$ cat config.mk
export PLATFORM = asap7
export DESIGN_NAME = sa_stream_sequencer
export DESIGN_NICKNAME = d
export VERILOG_FILES = /design/src/rtl/sa_pkg.sv /design/src/rtl/sa_skew_line.sv /design/src/rtl/sa_stream_sequencer.sv
export SDC_FILE = /design/constraint.sdc
export NUM_CORES = 1
export LEC_CHECK = 0
export BUFFER_PORTS_ARGS = -buffer_cell BUFx2_ASAP7_75t_R
export CAP_MARGIN = 30
export CORE_AREA = 2.5 2.5 19.3 19.5
export CORNER = TC
export DETAILED_ROUTE_END_ITERATION = 6
export DIE_AREA = 0 0 21.8 22
export PLACE_DENSITY = 0.71
export SYNTH_ARGS = -nofsm -noshare
export SYNTH_HDL_FRONTEND = slang
export SYNTH_SLANG_ARGS = --single-unit
$ cat constraint.sdc
# times in ps, capacitances in fF
create_clock -name clk -period 370 [get_ports clk]
set_input_delay 37 -clock clk [delete_from_list [all_inputs] [get_ports clk]]
set_output_delay 37 -clock clk [all_outputs]
set_load 1 [all_outputs]
$ cat src/rtl/sa_pkg.sv
// -----------------------------------------------------------------------------
// sa_pkg
//
// Shared definitions for the systolic-array stream sequencer:
//   - sa_state_e    : sequencer state type (IDLE, LOAD_W, STREAM, DRAIN)
//   - ST_*          : the same encodings as plain logic [1:0] constants, used for
//                     the state register so it stays a plain vector
//   - drain_cycles(): number of zero-fill cycles after the last vector
//   - lane_lsb()    : bit offset of a lane inside a packed lane bus
// -----------------------------------------------------------------------------
package sa_pkg;

    typedef enum logic [1:0] {
        IDLE   = 2'd0,
        LOAD_W = 2'd1,
        STREAM = 2'd2,
        DRAIN  = 2'd3
    } sa_state_e;

    localparam logic [1:0] ST_IDLE   = IDLE;
    localparam logic [1:0] ST_LOAD_W = LOAD_W;
    localparam logic [1:0] ST_STREAM = STREAM;
    localparam logic [1:0] ST_DRAIN  = DRAIN;

    // After the last vector the skew line needs DEPTH-1 cycles to empty, and
    // the final diagonal needs DEPTH more cycles to ripple through the array.
    function automatic int drain_cycles(input int depth);
        return 2 * depth - 1;
    endfunction

    // Lane i of a packed bus occupies [lane_lsb(i, w) +: w].
    function automatic int lane_lsb(input int lane, input int width);
        return lane * width;
    endfunction

endpackage

$ cat src/rtl/sa_skew_line.sv
// -----------------------------------------------------------------------------
// sa_skew_line
//
// Fixed-length delay line for one lane of data plus its valid bit. The total
// latency is DELAY+1 cycles: stage 0 is a capture register, followed by DELAY
// further register stages. Data is forced to zero when valid_in is low, so
// every bubble travelling down the line is an all-zero slot.
//
// Ports:
//   clk        system clock (rising edge)
//   rst        synchronous active-high reset, clears all stages
//   data_in    lane data, BIT_WIDTH bits
//   valid_in   lane data qualifier
//   data_out   delayed data (zero whenever valid_out is low)
//   valid_out  delayed qualifier
// -----------------------------------------------------------------------------
module sa_skew_line #(
    parameter int BIT_WIDTH = 16,
    parameter int DELAY     = 0
) (
    input  logic                 clk,
    input  logic                 rst,
    input  logic [BIT_WIDTH-1:0] data_in,
    input  logic                 valid_in,
    output logic [BIT_WIDTH-1:0] data_out,
    output logic                 valid_out
);

    localparam int STAGES = DELAY + 1;

    logic [BIT_WIDTH-1:0] data_reg [STAGES];
    logic [STAGES-1:0]    valid_reg;

    always_ff @(posedge clk) begin
        if (rst) begin
            for (int k = 0; k < STAGES; k++) begin
                data_reg[k] <= '0;
            end
            valid_reg <= '0;
        end else begin
            // Mask at the entry point so invalid slots never carry stale data.
            data_reg[0]  <= valid_in ? data_in : '0;
            valid_reg[0] <= valid_in;
            for (int k = 1; k < STAGES; k++) begin
                data_reg[k]  <= data_reg[k-1];
                valid_reg[k] <= valid_reg[k-1];
            end
        end
    end

    assign data_out  = data_reg[STAGES-1];
    assign valid_out = valid_reg[STAGES-1];

endmodule

$ cat src/rtl/sa_stream_sequencer.sv
// -----------------------------------------------------------------------------
// sa_stream_sequencer
//
// Front-end sequencer for a DEPTH x DEPTH weight-stationary systolic array.
// A job is: start -> load DEPTH weight columns -> stream data vectors (skewed
// so that lane i lags lane 0 by i cycles) -> drain with zeros -> done pulse.
//
// Ports:
//   clk             system clock (rising edge)
//   rst             synchronous active-high reset; aborts a job, no done pulse
//   start           begins a job, only honoured in IDLE
//   wt_valid/ready  weight column handshake, ready only in LOAD_W
//   wt_col          weight column, lane i = [i*BIT_WIDTH +: BIT_WIDTH]
//   vec_valid/ready data vector handshake, ready only in STREAM
//   vec_in          unskewed data vector, same lane layout
//   vec_last        marks the final vector (only meaningful when accepted)
//   arr_control     weight-load enable, one cycle per accepted column
//   arr_wt          registered weight column (holds between loads)
//   arr_data        skewed data to the array, invalid lanes are zero
//   arr_lane_valid  per-lane qualifier for arr_data
//   busy            high in every state except IDLE
//   done            one-cycle pulse at the end of the drain
//   vec_count       vectors accepted in the current/last job, saturating
// -----------------------------------------------------------------------------
module sa_stream_sequencer
    import sa_pkg::*;
#(
    parameter int BIT_WIDTH = 16,
    parameter int DEPTH     = 4,
    parameter int CNT_WIDTH = 16
) (
    input  logic                       clk,
    input  logic                       rst,
    input  logic                       start,
    input  logic                       wt_valid,
    output logic                       wt_ready,
    input  logic [BIT_WIDTH*DEPTH-1:0] wt_col,
    input  logic                       vec_valid,
    output logic                       vec_ready,
    input  logic [BIT_WIDTH*DEPTH-1:0] vec_in,
    input  logic                       vec_last,
    output logic                       arr_control,
    output logic [BIT_WIDTH*DEPTH-1:0] arr_wt,
    output logic [BIT_WIDTH*DEPTH-1:0] arr_data,
    output logic [DEPTH-1:0]           arr_lane_valid,
    output logic                       busy,
    output logic                       done,
    output logic [CNT_WIDTH-1:0]       vec_count
);

    localparam int DRAIN_CYCLES = drain_cycles(DEPTH);
    localparam int COL_W        = $clog2(DEPTH + 1);
    localparam int DRN_W        = $clog2(DRAIN_CYCLES + 1);

    localparam logic [COL_W-1:0]     LAST_COL  = COL_W'(DEPTH - 1);
    localparam logic [DRN_W-1:0]     LAST_DRN  = DRN_W'(DRAIN_CYCLES - 1);
    localparam logic [CNT_WIDTH-1:0] CNT_MAX   = {CNT_WIDTH{1'b1}};

    // -------------------------------------------------------------------------
    // State and bookkeeping registers
    // -------------------------------------------------------------------------
    logic [1:0]                 state_reg;
    logic [1:0]                 state_next;
    logic [COL_W-1:0]           col_cnt_reg;
    logic [DRN_W-1:0]           drain_cnt_reg;
    logic [CNT_WIDTH-1:0]       vec_count_reg;
    logic                       arr_control_reg;
    logic [BIT_WIDTH*DEPTH-1:0] arr_wt_reg;
    logic                       done_reg;

    logic wt_fire;
    logic vec_fire;
    logic last_col;
    logic drain_end;

    // Ready depends on state only, so it can never combinationally loop back
    // through an upstream valid.
    assign wt_ready  = (state_reg == ST_LOAD_W);
    assign vec_ready = (state_reg == ST_STREAM);

    assign wt_fire   = wt_valid  && wt_ready;
    assign vec_fire  = vec_valid && vec_ready;
    assign last_col  = (col_cnt_reg == LAST_COL);
    assign drain_end = (state_reg == ST_DRAIN) && (drain_cnt_reg == LAST_DRN);

    // -------------------------------------------------------------------------
    // Next-state logic
    // -------------------------------------------------------------------------
    always_comb begin
        state_next = state_reg;
        case (state_reg)
            ST_IDLE: begin
                if (start) begin
                    state_next = ST_LOAD_W;
                end
            end
            ST_LOAD_W: begin
                if (wt_fire && last_col) begin
                    state_next = ST_STREAM;
                end
            end
            ST_STREAM: begin
                // vec_last only counts when the vector is actually taken.
                if (vec_fire && vec_last) begin
                    state_next = ST_DRAIN;
                end
            end
            ST_DRAIN: begin
                if (drain_end) begin
                    state_next = ST_IDLE;
                end
            end
            default: begin
                state_next = ST_IDLE;
            end
        endcase
    end

    // -------------------------------------------------------------------------
    // Sequential state
    // -------------------------------------------------------------------------
    always_ff @(posedge clk) begin
        if (rst) begin
            state_reg       <= ST_IDLE;
            col_cnt_reg     <= '0;
            drain_cnt_reg   <= '0;
            vec_count_reg   <= '0;
            arr_control_reg <= 1'b0;
            arr_wt_reg      <= '0;
            done_reg        <= 1'b0;
        end else begin
            state_reg <= state_next;

            // Weight path: one registered load pulse per accepted column; the
            // column stays on arr_wt so the array sees stable weights.
            arr_control_reg <= wt_fire;
            if (wt_fire) begin
                arr_wt_reg <= wt_col;
            end

            // Counters for a new job are cleared on the start edge so that
            // vec_count of the previous job stays readable while idle.
            if ((state_reg == ST_IDLE) && start) begin
                col_cnt_reg   <= '0;
                vec_count_reg <= '0;
            end else begin
                if (wt_fire) begin
                    col_cnt_reg <= col_cnt_reg + 1'b1;
                end
                if (vec_fire && (vec_count_reg != CNT_MAX)) begin
                    vec_count_reg <= vec_count_reg + 1'b1;
                end
            end

            if (state_reg == ST_DRAIN) begin
                drain_cnt_reg <= drain_cnt_reg + 1'b1;
            end else begin
                drain_cnt_reg <= '0;
            end

            done_reg <= drain_end;
        end
    end

    // -------------------------------------------------------------------------
    // Diagonal skew: lane i goes through a line of latency i+1. In DRAIN (and
    // in any bubble) vec_fire is low, so zeros with valid=0 are shifted in.
    // -------------------------------------------------------------------------
    generate
        for (genvar gi = 0; gi < DEPTH; gi++) begin : g_lane
            sa_skew_line #(
                .BIT_WIDTH (BIT_WIDTH),
                .DELAY     (gi)
            ) u_skew (
                .clk       (clk),
                .rst       (rst),
                .data_in   (vec_in[lane_lsb(gi, BIT_WIDTH) +: BIT_WIDTH]),
                .valid_in  (vec_fire),
                .data_out  (arr_data[lane_lsb(gi, BIT_WIDTH) +: BIT_WIDTH]),
                .valid_out (arr_lane_valid[gi])
            );
        end
    endgenerate

    // -------------------------------------------------------------------------
    // Outputs
    // -------------------------------------------------------------------------
    assign arr_control = arr_control_reg;
    assign arr_wt      = arr_wt_reg;
    assign busy        = (state_reg != ST_IDLE);
    assign done        = done_reg;
    assign vec_count   = vec_count_reg;

endmodule

==> results of run 1 <==
cells in the mapped netlist, drive strengths merged:
| master | count |
|---|---|
| AND3 | 73 |
| OR3 | 11 |
| AO21 | 4 |
| XNOR2 | 7 |
| NAND2 | 5 |
| INV | 159 |
| OR4 | 6 |
| OA21 | 6 |
| OAI21 | 8 |
| DFFHQN | 254 |
| OR2 | 69 |
| OR5 | 3 |
| AND2 | 12 |
| AND5 | 1 |
| BUF | 87 |
| NOR3 | 1 |
| NOR2 | 106 |
| OA211 | 69 |
| AOI21 | 3 |
power groups by stage:
stage / Combinational [mW] / Sequential, mW / Clock [mW]
2_1_floorplan: 0.0745 / 0.864 / 0
3_3_place_gp: 0.118 / 0.865 / 0
3_5_place_dp: 0.118 / 0.865 / 0
4_1_cts: 0.154 / 0.839 / 0.692
5_1_grt: 0.197 / 0.837 / 0.720
6_report: 0.189 / 0.839 / 0.686
layout make-up:
type,count,area (µm²),area share (%)
clock inverter,3,0.2479,0.1361
tap,124,3.616,1.985
multi-input combinational,384,36.96,20.29
inverter,159,7.013,3.850
sequential,254,74.07,40.66
clock buffer,49,7.815,4.290
timing repair buffer,714,52.46,28.80
worst min-delay path by stage:
stage | slack (ps) | to | cells after the start | start
floorplan | 40 | g_lane[0].u_skew.data_reg[0][0]$_SDFF_PP0_ | 1 | vec_in[0]
global placement | 49 | g_lane[3].u_skew.data_reg[2][7]$_SDFF_PP0_ | 1 | g_lane[3].u_skew.data_reg[1][7]$_SDFF_PP0_
detailed placement | 49 | g_lane[3].u_skew.data_reg[3][15]$_SDFF_PP0_ | 1 | g_lane[3].u_skew.data_reg[2][15]$_SDFF_PP0_
CTS | -35 | arr_wt[0]$_SDFFE_PP0P_ | 2 | wt_col[0]
global route | -0.6 | g_lane[0].u_skew.data_reg[0][13]$_SDFF_PP0_ | 5 | vec_in[13]
finish | 5 | g_lane[2].u_skew.data_reg[0][6]$_SDFF_PP0_ | 5 | vec_in[38]
critical path, delay by kind of cell, from the launching register on:
family / cells / cell delay (ps)
buf+inv: 3 / 76
compound gates: 1 / 49
flops: 1 / 80
simple gates: 2 / 50
layer usage:
metal | vias to the layer above | wire length (µm) | GRT usage, % | share of wire, %
M5 | 0 | 275 | 3.928 | 8.3
M2 | 4911 | 1000 | 12.58 | 30
M4 | 225 | 468 | 5.337 | 14
M1 | 4005 | - | - | -
M6 | 0 | 0 | 0 | 0
M3 | 619 | 1575 | 14.53 | 47
M7 | - | 0 | 0 | 0
logic make-up (layout without fill, tap and decap cells):
kind of cell / after synthesis / count (layout) / synth area share (%)
AO/OA/AOI/OAI: 90 / 90 / 8.276
XOR/XNOR: 7 / 7 / 0.9378
buffers and inverters: 246 / 925 / 10.74
flip-flops: 254 / 254 / 59.55
AND/OR/NAND/NOR: 287 / 287 / 20.50
what timing repair did:
action,4_1_cts,5_1_grt
hold buffers,255,167
setup buffers,0,0
endpoints found under the hold margin,147,93
setup endpoints to repair,0,0
through the flow:
stage / hold WS (ps) / util, % / std cells / area [µm²]
final: 5.427 / 65.01 / 1687 / 182.2
after detailed placement: 49.08 / 51.15 / 1213 / 143.4
after CTS: -35.07 / 60.67 / 1520 / 170.0
after global routing: -0.6489 / 65.01 / 1687 / 182.2
after global placement: 48.81 / 51.15 / 1213 / 143.4
after floorplan: 39.57 / - / 884 / 124.4
==> out/results.tsv, run 1 <==
metric	value	unit
r2r_slack	57	ps
grt_overflow	0	
outcome	finished, final reports clean	
grt_pass1_vias	8819	
arrival	396	ps
cts_buffers	29	
detail_route.first_pass.iterations	4	
fin_ws	57.05	ps
power.internal	1.350	mW
vias_per_cell	5.785	
post_drt_wl_per_cell	1.967	µm
synth_cell_type_count	25	
synthTopCellsByArea	DFFHQNx1 (60%), NOR2x1 (7.5%), OA211x2 (6.5%), INVx1 (5.6%), AND3x1 (5.0%)	
setup_viol	0	
die_w	21.80	µm
endpoint_kind	flip-flop	
worst-setup-path-type	reg -> reg	
seq_area_frac_synth	59.55	%
fillCellCount	1209	
root_buffer	BUFx4	
place.gp.congestion	0.5223	
reg2reg_from	state_reg[0]$_SDFFE_PP0P_	
crit_required	453	ps
hold_violations	0	
cts_tree	built	
p_seq_share	48.9	%
synth_top_area_share	59.55	%
path_cells	INVx3, AND2x2, NAND2x1, BUFx6f, OA211x2, BUFx2	
finalPower	1.713	mW
synthCells	884	
max_freq	3.195	GHz
cp-startpoint	state_reg[0]$_SDFFE_PP0P_	
drive_gt1_share	59.63	%
rsz0062_at_grt	no	
final_common_cell	BUFx2	
core_area	280.2	µm²
relSlewSlack	30.70	%
p_switching	0.3632	mW
synth_fp_nets	1018	
ys_ff_latch	254	
fin_crit	312.9	ps
ios	287	
vias	9760	
grt_pass1_wl	4.542	mm
grt_start_max_net_pins	88	
synth_area	124.4	µm²
crit_path_start_kind	flip-flop	
drtAntennaViolNets	0	
worst_slew_pin_slew	221.8	ps
combPwrFrac	11.0	%
final_nets	1676	
timing.rr.end	arr_wt[46]$_SDFFE_PP0P_	
largest_register_ffs	160	
drtIter0Drc	190	
initial_core_util	44.39	%
synth_area_leader_cell	DFFHQNx1	
die_h	22	µm
ctsResizeCount	0	
p_clk_share	40.0	%
drc	0	
io_buffer_count	286	
rr_worst_depth	6	
synthToLayoutAreaGrowth	46.47	%
dp_hpwl	2.080	mm
maxCapViolations	0	
crit_end	arr_wt[46]$_SDFFE_PP0P_	
cts.sinks	254	
swShare	21.20	%
htreeDepth	1	
setup_tns	0	ps
final_cell_mix	BUFx2 (712), DFFHQNx1 (254), INVx1 (157)	
powerDensity	9405	nW/µm²
grtUsageTotal	7.372	%
routed_wl	3.319	mm
syn_area_per_cell	0.1407	µm²
dpl_worst_slack	79.09	ps
diodes	0	
critPathMaxFanout	64	
drv_slew	0	
clk_latency	99	ps
fin_crit_sh	84.58	%
p_leak	173.8	nW
clkSlewWorstSetupHoldPaths	17	ps
finClkSkew	7.909	ps
synth_warnings	2	
dieArea	479.6	µm²
rows	62	
ir_drop	0.004424	V
hp-class	in -> reg	
cp_slowest_cell	DFFHQNx1	
clockBufferDepth	3	
worst_path_largest_cell_delay	80	ps
Note: power is estimated with default switching activity, not from simulation.
==> run 2, diff against run 1 <==
Clock period 370 ps to 320 ps, I/O delays scaled along.
==> out/results.tsv, run 2 (same netlist as run 1, synthesis figures left out) <==
metric	value	unit	change
p_seq_share	50.5	%	+1.6 points
post_drt_wl_per_cell	2.026	µm	+3.0%
grtUsageTotal	7.340	%	-0.032 points
drv_slew	0		unchanged
vias_per_cell	5.760		-0.45%
cts_buffers	29		unchanged
synthToLayoutAreaGrowth	47.73	%	
ctsResizeCount	0		unchanged
rows	62		unchanged
dp_hpwl	2.062	mm	-0.84%
crit_buf_inv	3		unchanged
drtIter0Drc	247		+30%
p_clk_share	37.7	%	-2.3 points
relSlewSlack	7.010	%	-24 points
detail_route.first_pass.iterations	4		unchanged
multi_input_area	36.96	µm²	unchanged
root_buffer	BUFx4		
clockBufferDepth	3		unchanged
ios	287		unchanged
diodes	0		unchanged
ir_drop	0.004191	V	-5.3%
max_freq	3.330	GHz	+4.2%
rsz0062_at_grt	no		
path_cells	INVx3, AND2x2, NAND2x1, BUFx6f, OA211x2, BUFx2		
hp-class	in -> reg		
largest_register_ffs	160		unchanged
p_switching	0.4160	mW	+15%
ctsHoldBuffers	255		unchanged
fin_crit_sh	93.83	%	+9.3 points
arrival	385	ps	-11 ps
die_w	21.80	µm	unchanged
final_common_cell	BUFx2		
drc	0		unchanged
swShare	21.66	%	+0.46 points
fillCellCount	1215		+0.50%
maxCapViolations	0		unchanged
finish.utilization	65.57	%	+0.56 points
wl_m2	1.045	mm	+4.5%
fin_ws	19.74	ps	-37.32 ps
wl_m4	491	µm	+4.9%
core_area	280.2	µm²	unchanged
cts_tree	built		
final_nets	1709		+2.0%
dpl_worst_slack	48.49	ps	-30.60 ps
grt_pass1_wl	4.502	mm	-0.88%
grt_overflow	0		unchanged
powerDensity	10450	nW/µm²	+11%
p_leak	174.8	nW	+0.56%
place.gp.congestion	0.5231		+0.15%
setup_viol	0		unchanged
crit_path_start_kind	flip-flop		
die_h	22	µm	unchanged
critPathMaxFanout	64		unchanged
cts.sinks	254		unchanged
register_area	74.07	µm²	unchanged
grt_pass1_vias	8479		-3.9%
setup_tns	0	ps	unchanged
io_buffer_count	286		unchanged
dieArea	479.6	µm²	unchanged
clkSlewWorstSetupHoldPaths	16	ps	about the same
htreeDepth	1		unchanged
crit_family	buffers and inverters		
clk_latency	99	ps	about the same
hold_violations	0		unchanged
worst_slew_pin_slew	297.6	ps	+75.81 ps
vias	9895		+1.4%
grt_start_max_net_pins	133		+51%
worst_path_largest_cell_delay	79	ps	about the same
final_cell_mix	BUFx2 (746), DFFHQNx1 (254), INVx1 (157)		
initial_core_util	44.39	%	unchanged
drive_gt1_share	60.41	%	+0.79 points
power.internal	1.505	mW	+11%
endpoint_kind	flip-flop		
finClkSkew	7.841	ps	-0.06799 ps
routed_wl	3.481	mm	+4.9%
route.m3.wl	1.649	mm	+4.7%
worst-setup-path-type	reg -> reg		
postCtsSetupBuffers	0		unchanged
drtAntennaViolNets	0		unchanged
cp_slowest_cell	DFFHQNx1		
fin_crit	300.3	ps	-12.68 ps
crit_required	405	ps	-48 ps
combPwrFrac	11.8	%	+0.8 points
outcome	finished, final reports clean		
[run 2: cell types whose count changed in the layout (fill, tap and decap cells not counted), sizes merged]
cell | previous run | this run
BUF | 763 | 794
[run 2: power by group through the flow]
stage | Combinational (mW) | Sequential [mW] | Clock, mW
final | 0.227 | 0.970 | 0.724
after global routing | 0.236 | 0.968 | 0.765
after CTS | 0.178 | 0.970 | 0.731
after detailed placement | 0.137 | 1.00 | 0
after global placement | 0.136 | 1.00 | 0
after floorplan | 0.0862 | 0.999 | 0
[run 2: path summary, 6_finish.rpt]
kind,start,endpoint,slack [ps],depth (start not counted)
worst max-delay path,state_reg[0]$_SDFFE_PP0P_,arr_wt[48]$_SDFFE_PP0P_,20,6
worst min-delay path,rst,state_reg[1]$_SDFFE_PP0P_,6,5
worst max register to register,state_reg[0]$_SDFFE_PP0P_,arr_wt[48]$_SDFFE_PP0P_,20,6
worst min register to register,g_lane[3].u_skew.data_reg[0][15]$_SDFF_PP0_,g_lane[3].u_skew.data_reg[1][15]$_SDFF_PP0_,42,1
[run 2: layout make-up]
| class | count | area share (%) |
|---|---|---|
| flip-flops and latches | 254 | 40.31 |
| repair buffers | 747 | 29.89 |
| multi-input cells | 384 | 20.11 |
| inverters | 159 | 3.817 |
| clock buffers | 47 | 3.785 |
| well taps | 124 | 1.968 |
| clock inverters | 3 | 0.1190 |
[run 2: routing by layer]
layer / track usage [%] / vias up / share of wire, %
M7: 0 / - / 0
M6: 0 / 0 / 0
M5: 4.287 / 2 / 8.4
M4: 5.682 / 225 / 14
M3: 13.96 / 609 / 47
M2: 12.47 / 4989 / 30
M1: - / 4070 / -
[run 2: metrics by stage]
step / power [mW] / std cells / hold slack (ps) / cell area (µm²)
finish: 1.921 / 1718 / 5.703 / 183.8
global route: 1.969 / 1718 / 0.4873 / 183.8
CTS: 1.879 / 1518 / -39.84 / 169.2
detailed placement: 1.137 / 1213 / 49.08 / 143.4
global placement: 1.136 / 1213 / 48.84 / 143.4
floorplan: 1.086 / 884 / 34.57 / 124.4
[run 2: worst register-to-register path, stage by stage (launching register included)]
cell	delay, ps
DFFHQNx1	79
INVx3	20
AND2x2	27
NAND2x1	23
BUFx6f	42
OA211x2	74
BUFx2	21
==> run 3, diff against run 2 <==
Settings changed: ABC_AREA set to 1, CORE_AREA 2.5 2.5 19.3 19.5 to 2.5 2.5 19.5 19.7, DIE_AREA 0 0 21.8 22 to 0 0 22 22.2, PLACE_DENSITY 0.71 to 0.74.
Clock period 320 ps to 255 ps, I/O delays scaled along.
==> out/results.tsv, run 3 <==
metric	value	unit	change
outcome	finished, violations left		
violations	negative setup slack		
grt.busiest_layer	M3		
fin_ws	-9.822	ps	-29.56 ps
cpMostUsedCell	BUFx6f		
hp-class	in -> reg		
place.gp.congestion	0.5543		+6.0%
crit_required	230	ps	-175 ps
worst_path_largest_cell_delay	68	ps	-11 ps
post-place-cells	1291		+6.4%
endpoint_kind	primary output		
ys_ff_latch	254		unchanged
placed_area	151.0	µm²	+5.3%
synthTopCellsByArea	DFFHQNx1 (58%), OA21x2 (10%), NOR2x1 (8.9%), INVx1 (5.5%), AND2x2 (5.0%)		
grtUsageTotal	7.872	%	+0.53 points
clockBufferDepth	3		unchanged
die_h	22.20	µm	+0.91%
drv_slew	0		unchanged
grt_pass1_wl	4.892	mm	+8.7%
worst_slew_pin_slew	189.2	ps	-108.3 ps
largest_register_ffs	160		unchanged
dp_hpwl	2.251	mm	+9.2%
clk_latency	101	ps	+2 ps
finClkSkew	9.149	ps	+1.307 ps
drtAntennaViolNets	0		unchanged
vias	10831		+9.5%
grt_pass1_vias	9249		+9.1%
synth_area_leader_cell	DFFHQNx1		
crit_path_start_kind	flip-flop		
stdcell_area	197.9	µm²	+7.7%
dieArea	488.4	µm²	+1.8%
fin_crit	264.8	ps	
synth_fp_nets	1056		+3.7%
cts_tree	built		
synth_area	128.5	µm²	+3.3%
cp_slowest_cell	DFFHQNx2		
initial_core_util	45.26	%	+0.87 points
synthTopCellsByCount	DFFHQNx1 (254), INVx1 (161), OA21x2 (131)		
drive_gt1_share	65.58	%	+5.2 points
synth.most_common_cell	DFFHQNx1		
relSlewSlack	40.87	%	+34 points
seq_area_frac_synth	57.66	%	-1.9 points
synth_ff_type	DFFHQNx1		
synth_top_area_share	57.66	%	-1.9 points
synth_warnings	2		unchanged
cts.sinks	254		unchanged
powerDensity	13700	nW/µm²	+31%
diodes	0		unchanged
grtUsagem4	5.013	%	-0.67 points
routed_wl	4.009	mm	+15%
critPathMaxFanout	3		-95%
hold_violations	0		unchanged
path_cells	BUFx6f, AND2x4, INVx3, BUFx6f		
grt_use_m2	13.65	%	+1.2 points
root_buffer	BUFx4		
grt_start_max_net_pins	68		-49%
ios	287		unchanged
gr-usage-m3	16.05	%	+2.1 points
rows	62		unchanged
vias_per_cell	5.773		+0.24%
detail_route.first_pass.iterations	4		unchanged
arrival	239	ps	-146 ps
grt_overflow	0		unchanged
setup_viol	6		+6
max_freq	3.776	GHz	
syn_area_per_cell	0.1393	µm²	-0.97%
maxCapViolations	0		unchanged
postSynth.asyncResetShare	0	%	unchanged
synthToLayoutAreaGrowth	54.05	%	
drtIter0Drc	176		-29%
drc	0		unchanged
clkSlewWorstSetupHoldPaths	16	ps	about the same
htreeDepth	1		unchanged
synthCells	922		+4.3%
p_leak	193.7	nW	+11%
die_w	22	µm	+0.92%
cts_buffers	29		unchanged
worst-setup-path-type	reg -> out		
finalNonFillerCells	1876		+9.2%
final_cell_mix	BUFx2 (814), DFFHQNx1 (253), INVx1 (153)		
fin_crit_sh	103.9	%	
final_nets	1868		+9.3%
post_drt_wl_per_cell	2.137	µm	+5.5%
io_buffer_count	286		unchanged
synth_cell_type_count	24		-4.0%
rsz0062_at_grt	yes		
core_area	283.8	µm²	+1.3%
ir_drop	0.006089	V	+45%
final_common_cell	BUFx2		
-- run 3: changes by cell type after synthesis, moves of 6 or more --
cell	before	now
NAND2x1	5	30
AND2x2	11	74
NOR2x1	106	130
OR2x2	69	0
BUFx2	85	71
OA21x2	6	131
AOI21x1	3	12
OA211x2	69	0
AND3x1	71	7
OR4x1	6	0
-- run 3: cell families (layout without fill, tap and decap cells) --
family                    count (synthesis)  after routing  synth area share [%]
xor gates and xnor gates                  3              3                0.3745
AOI/OAI and AO/OA                       161            161                 13.06
and+or+nand+nor                         260            260                 18.62
DFF                                     254            254                 57.66
buffers and inverters                   244           1074                 10.28
-- run 3: layout make-up --
| cell class | count | area, µm² |
|---|---|---|
| flip-flops and latches | 254 | 74.08 |
| clock buffers | 48 | 6.721 |
| well taps | 124 | 3.616 |
| repair buffers | 860 | 64.28 |
| fillers | 1014 | 85.95 |
| multi-input cells | 424 | 41.71 |
| clock inverters | 1 | 0.07290 |
| inverters | 165 | 7.407 |
-- run 3: worst paths after layout --
check                                                      to  slack [ps]  cells past startpoint                                         from
setup / recovery                                         busy         -10                      4                    state_reg[0]$_SDFFE_PP0P_
hold reg to reg   g_lane[1].u_skew.data_reg[0][30]$_SDFF_PP0_          43                      1  g_lane[1].u_skew.data_reg[0][14]$_SDFF_PP0_
setup reg to reg                   vec_count[12]$_SDFFE_PP0P_          -9                      9                    state_reg[0]$_SDFFE_PP0P_
hold / removal                      state_reg[0]$_SDFFE_PP0P_           5                      6                                    vec_valid
-- run 3: critical path, delay by kind of cell, from the launching register on --
family	cells	cell delay, ps
DFF	1	68
buffers and inverters	3	49
and+or+nand+nor	1	20
-- run 3: through the flow --
stage	setup WS (ps)	power [mW]	util, %	TNS [ps]	hold WS [ps]
after detailed placement	5.892	1.673	53.21	0	49.08
after global placement	8.457	1.670	53.21	0	48.78
after CTS	-11.58	2.616	62.89	-26.31	-54.53
after global routing	-19.48	2.776	69.72	-94.20	1.433
after floorplan	-8.752	1.558	-	-25.30	28.16
final	-9.822	2.712	69.72	-40.63	4.801
-- run 3: repair_timing --
action / CTS / global route
gates resized for setup: 10 / 15
pin swaps: 2 / 1
cloned: 0 / 1
setup endpoints to repair: 4 / 58
endpoints found under the hold margin: 146 / 140
hold buffers: 271 / 251
setup buffers: 8 / 6
-- run 3: metal layers --
layer / wire length [µm] / part of all wire, % / up-vias
M1: - / - / 4342
M5: 341 / 8.5 / 2
M4: 475 / 12 / 229
M7: 0 / 0 / -
M3: 1993 / 50 / 700
M6: 0 / 0 / 0
M2: 1199 / 30 / 5558
-- run 3: power by group --
part           switching, mW  internal [mW]  total (mW)
Clock                  0.403          0.479       0.882
Sequential            0.0207           1.28        1.30
Combinational          0.226          0.305       0.531
Total                  0.649           2.06        2.71
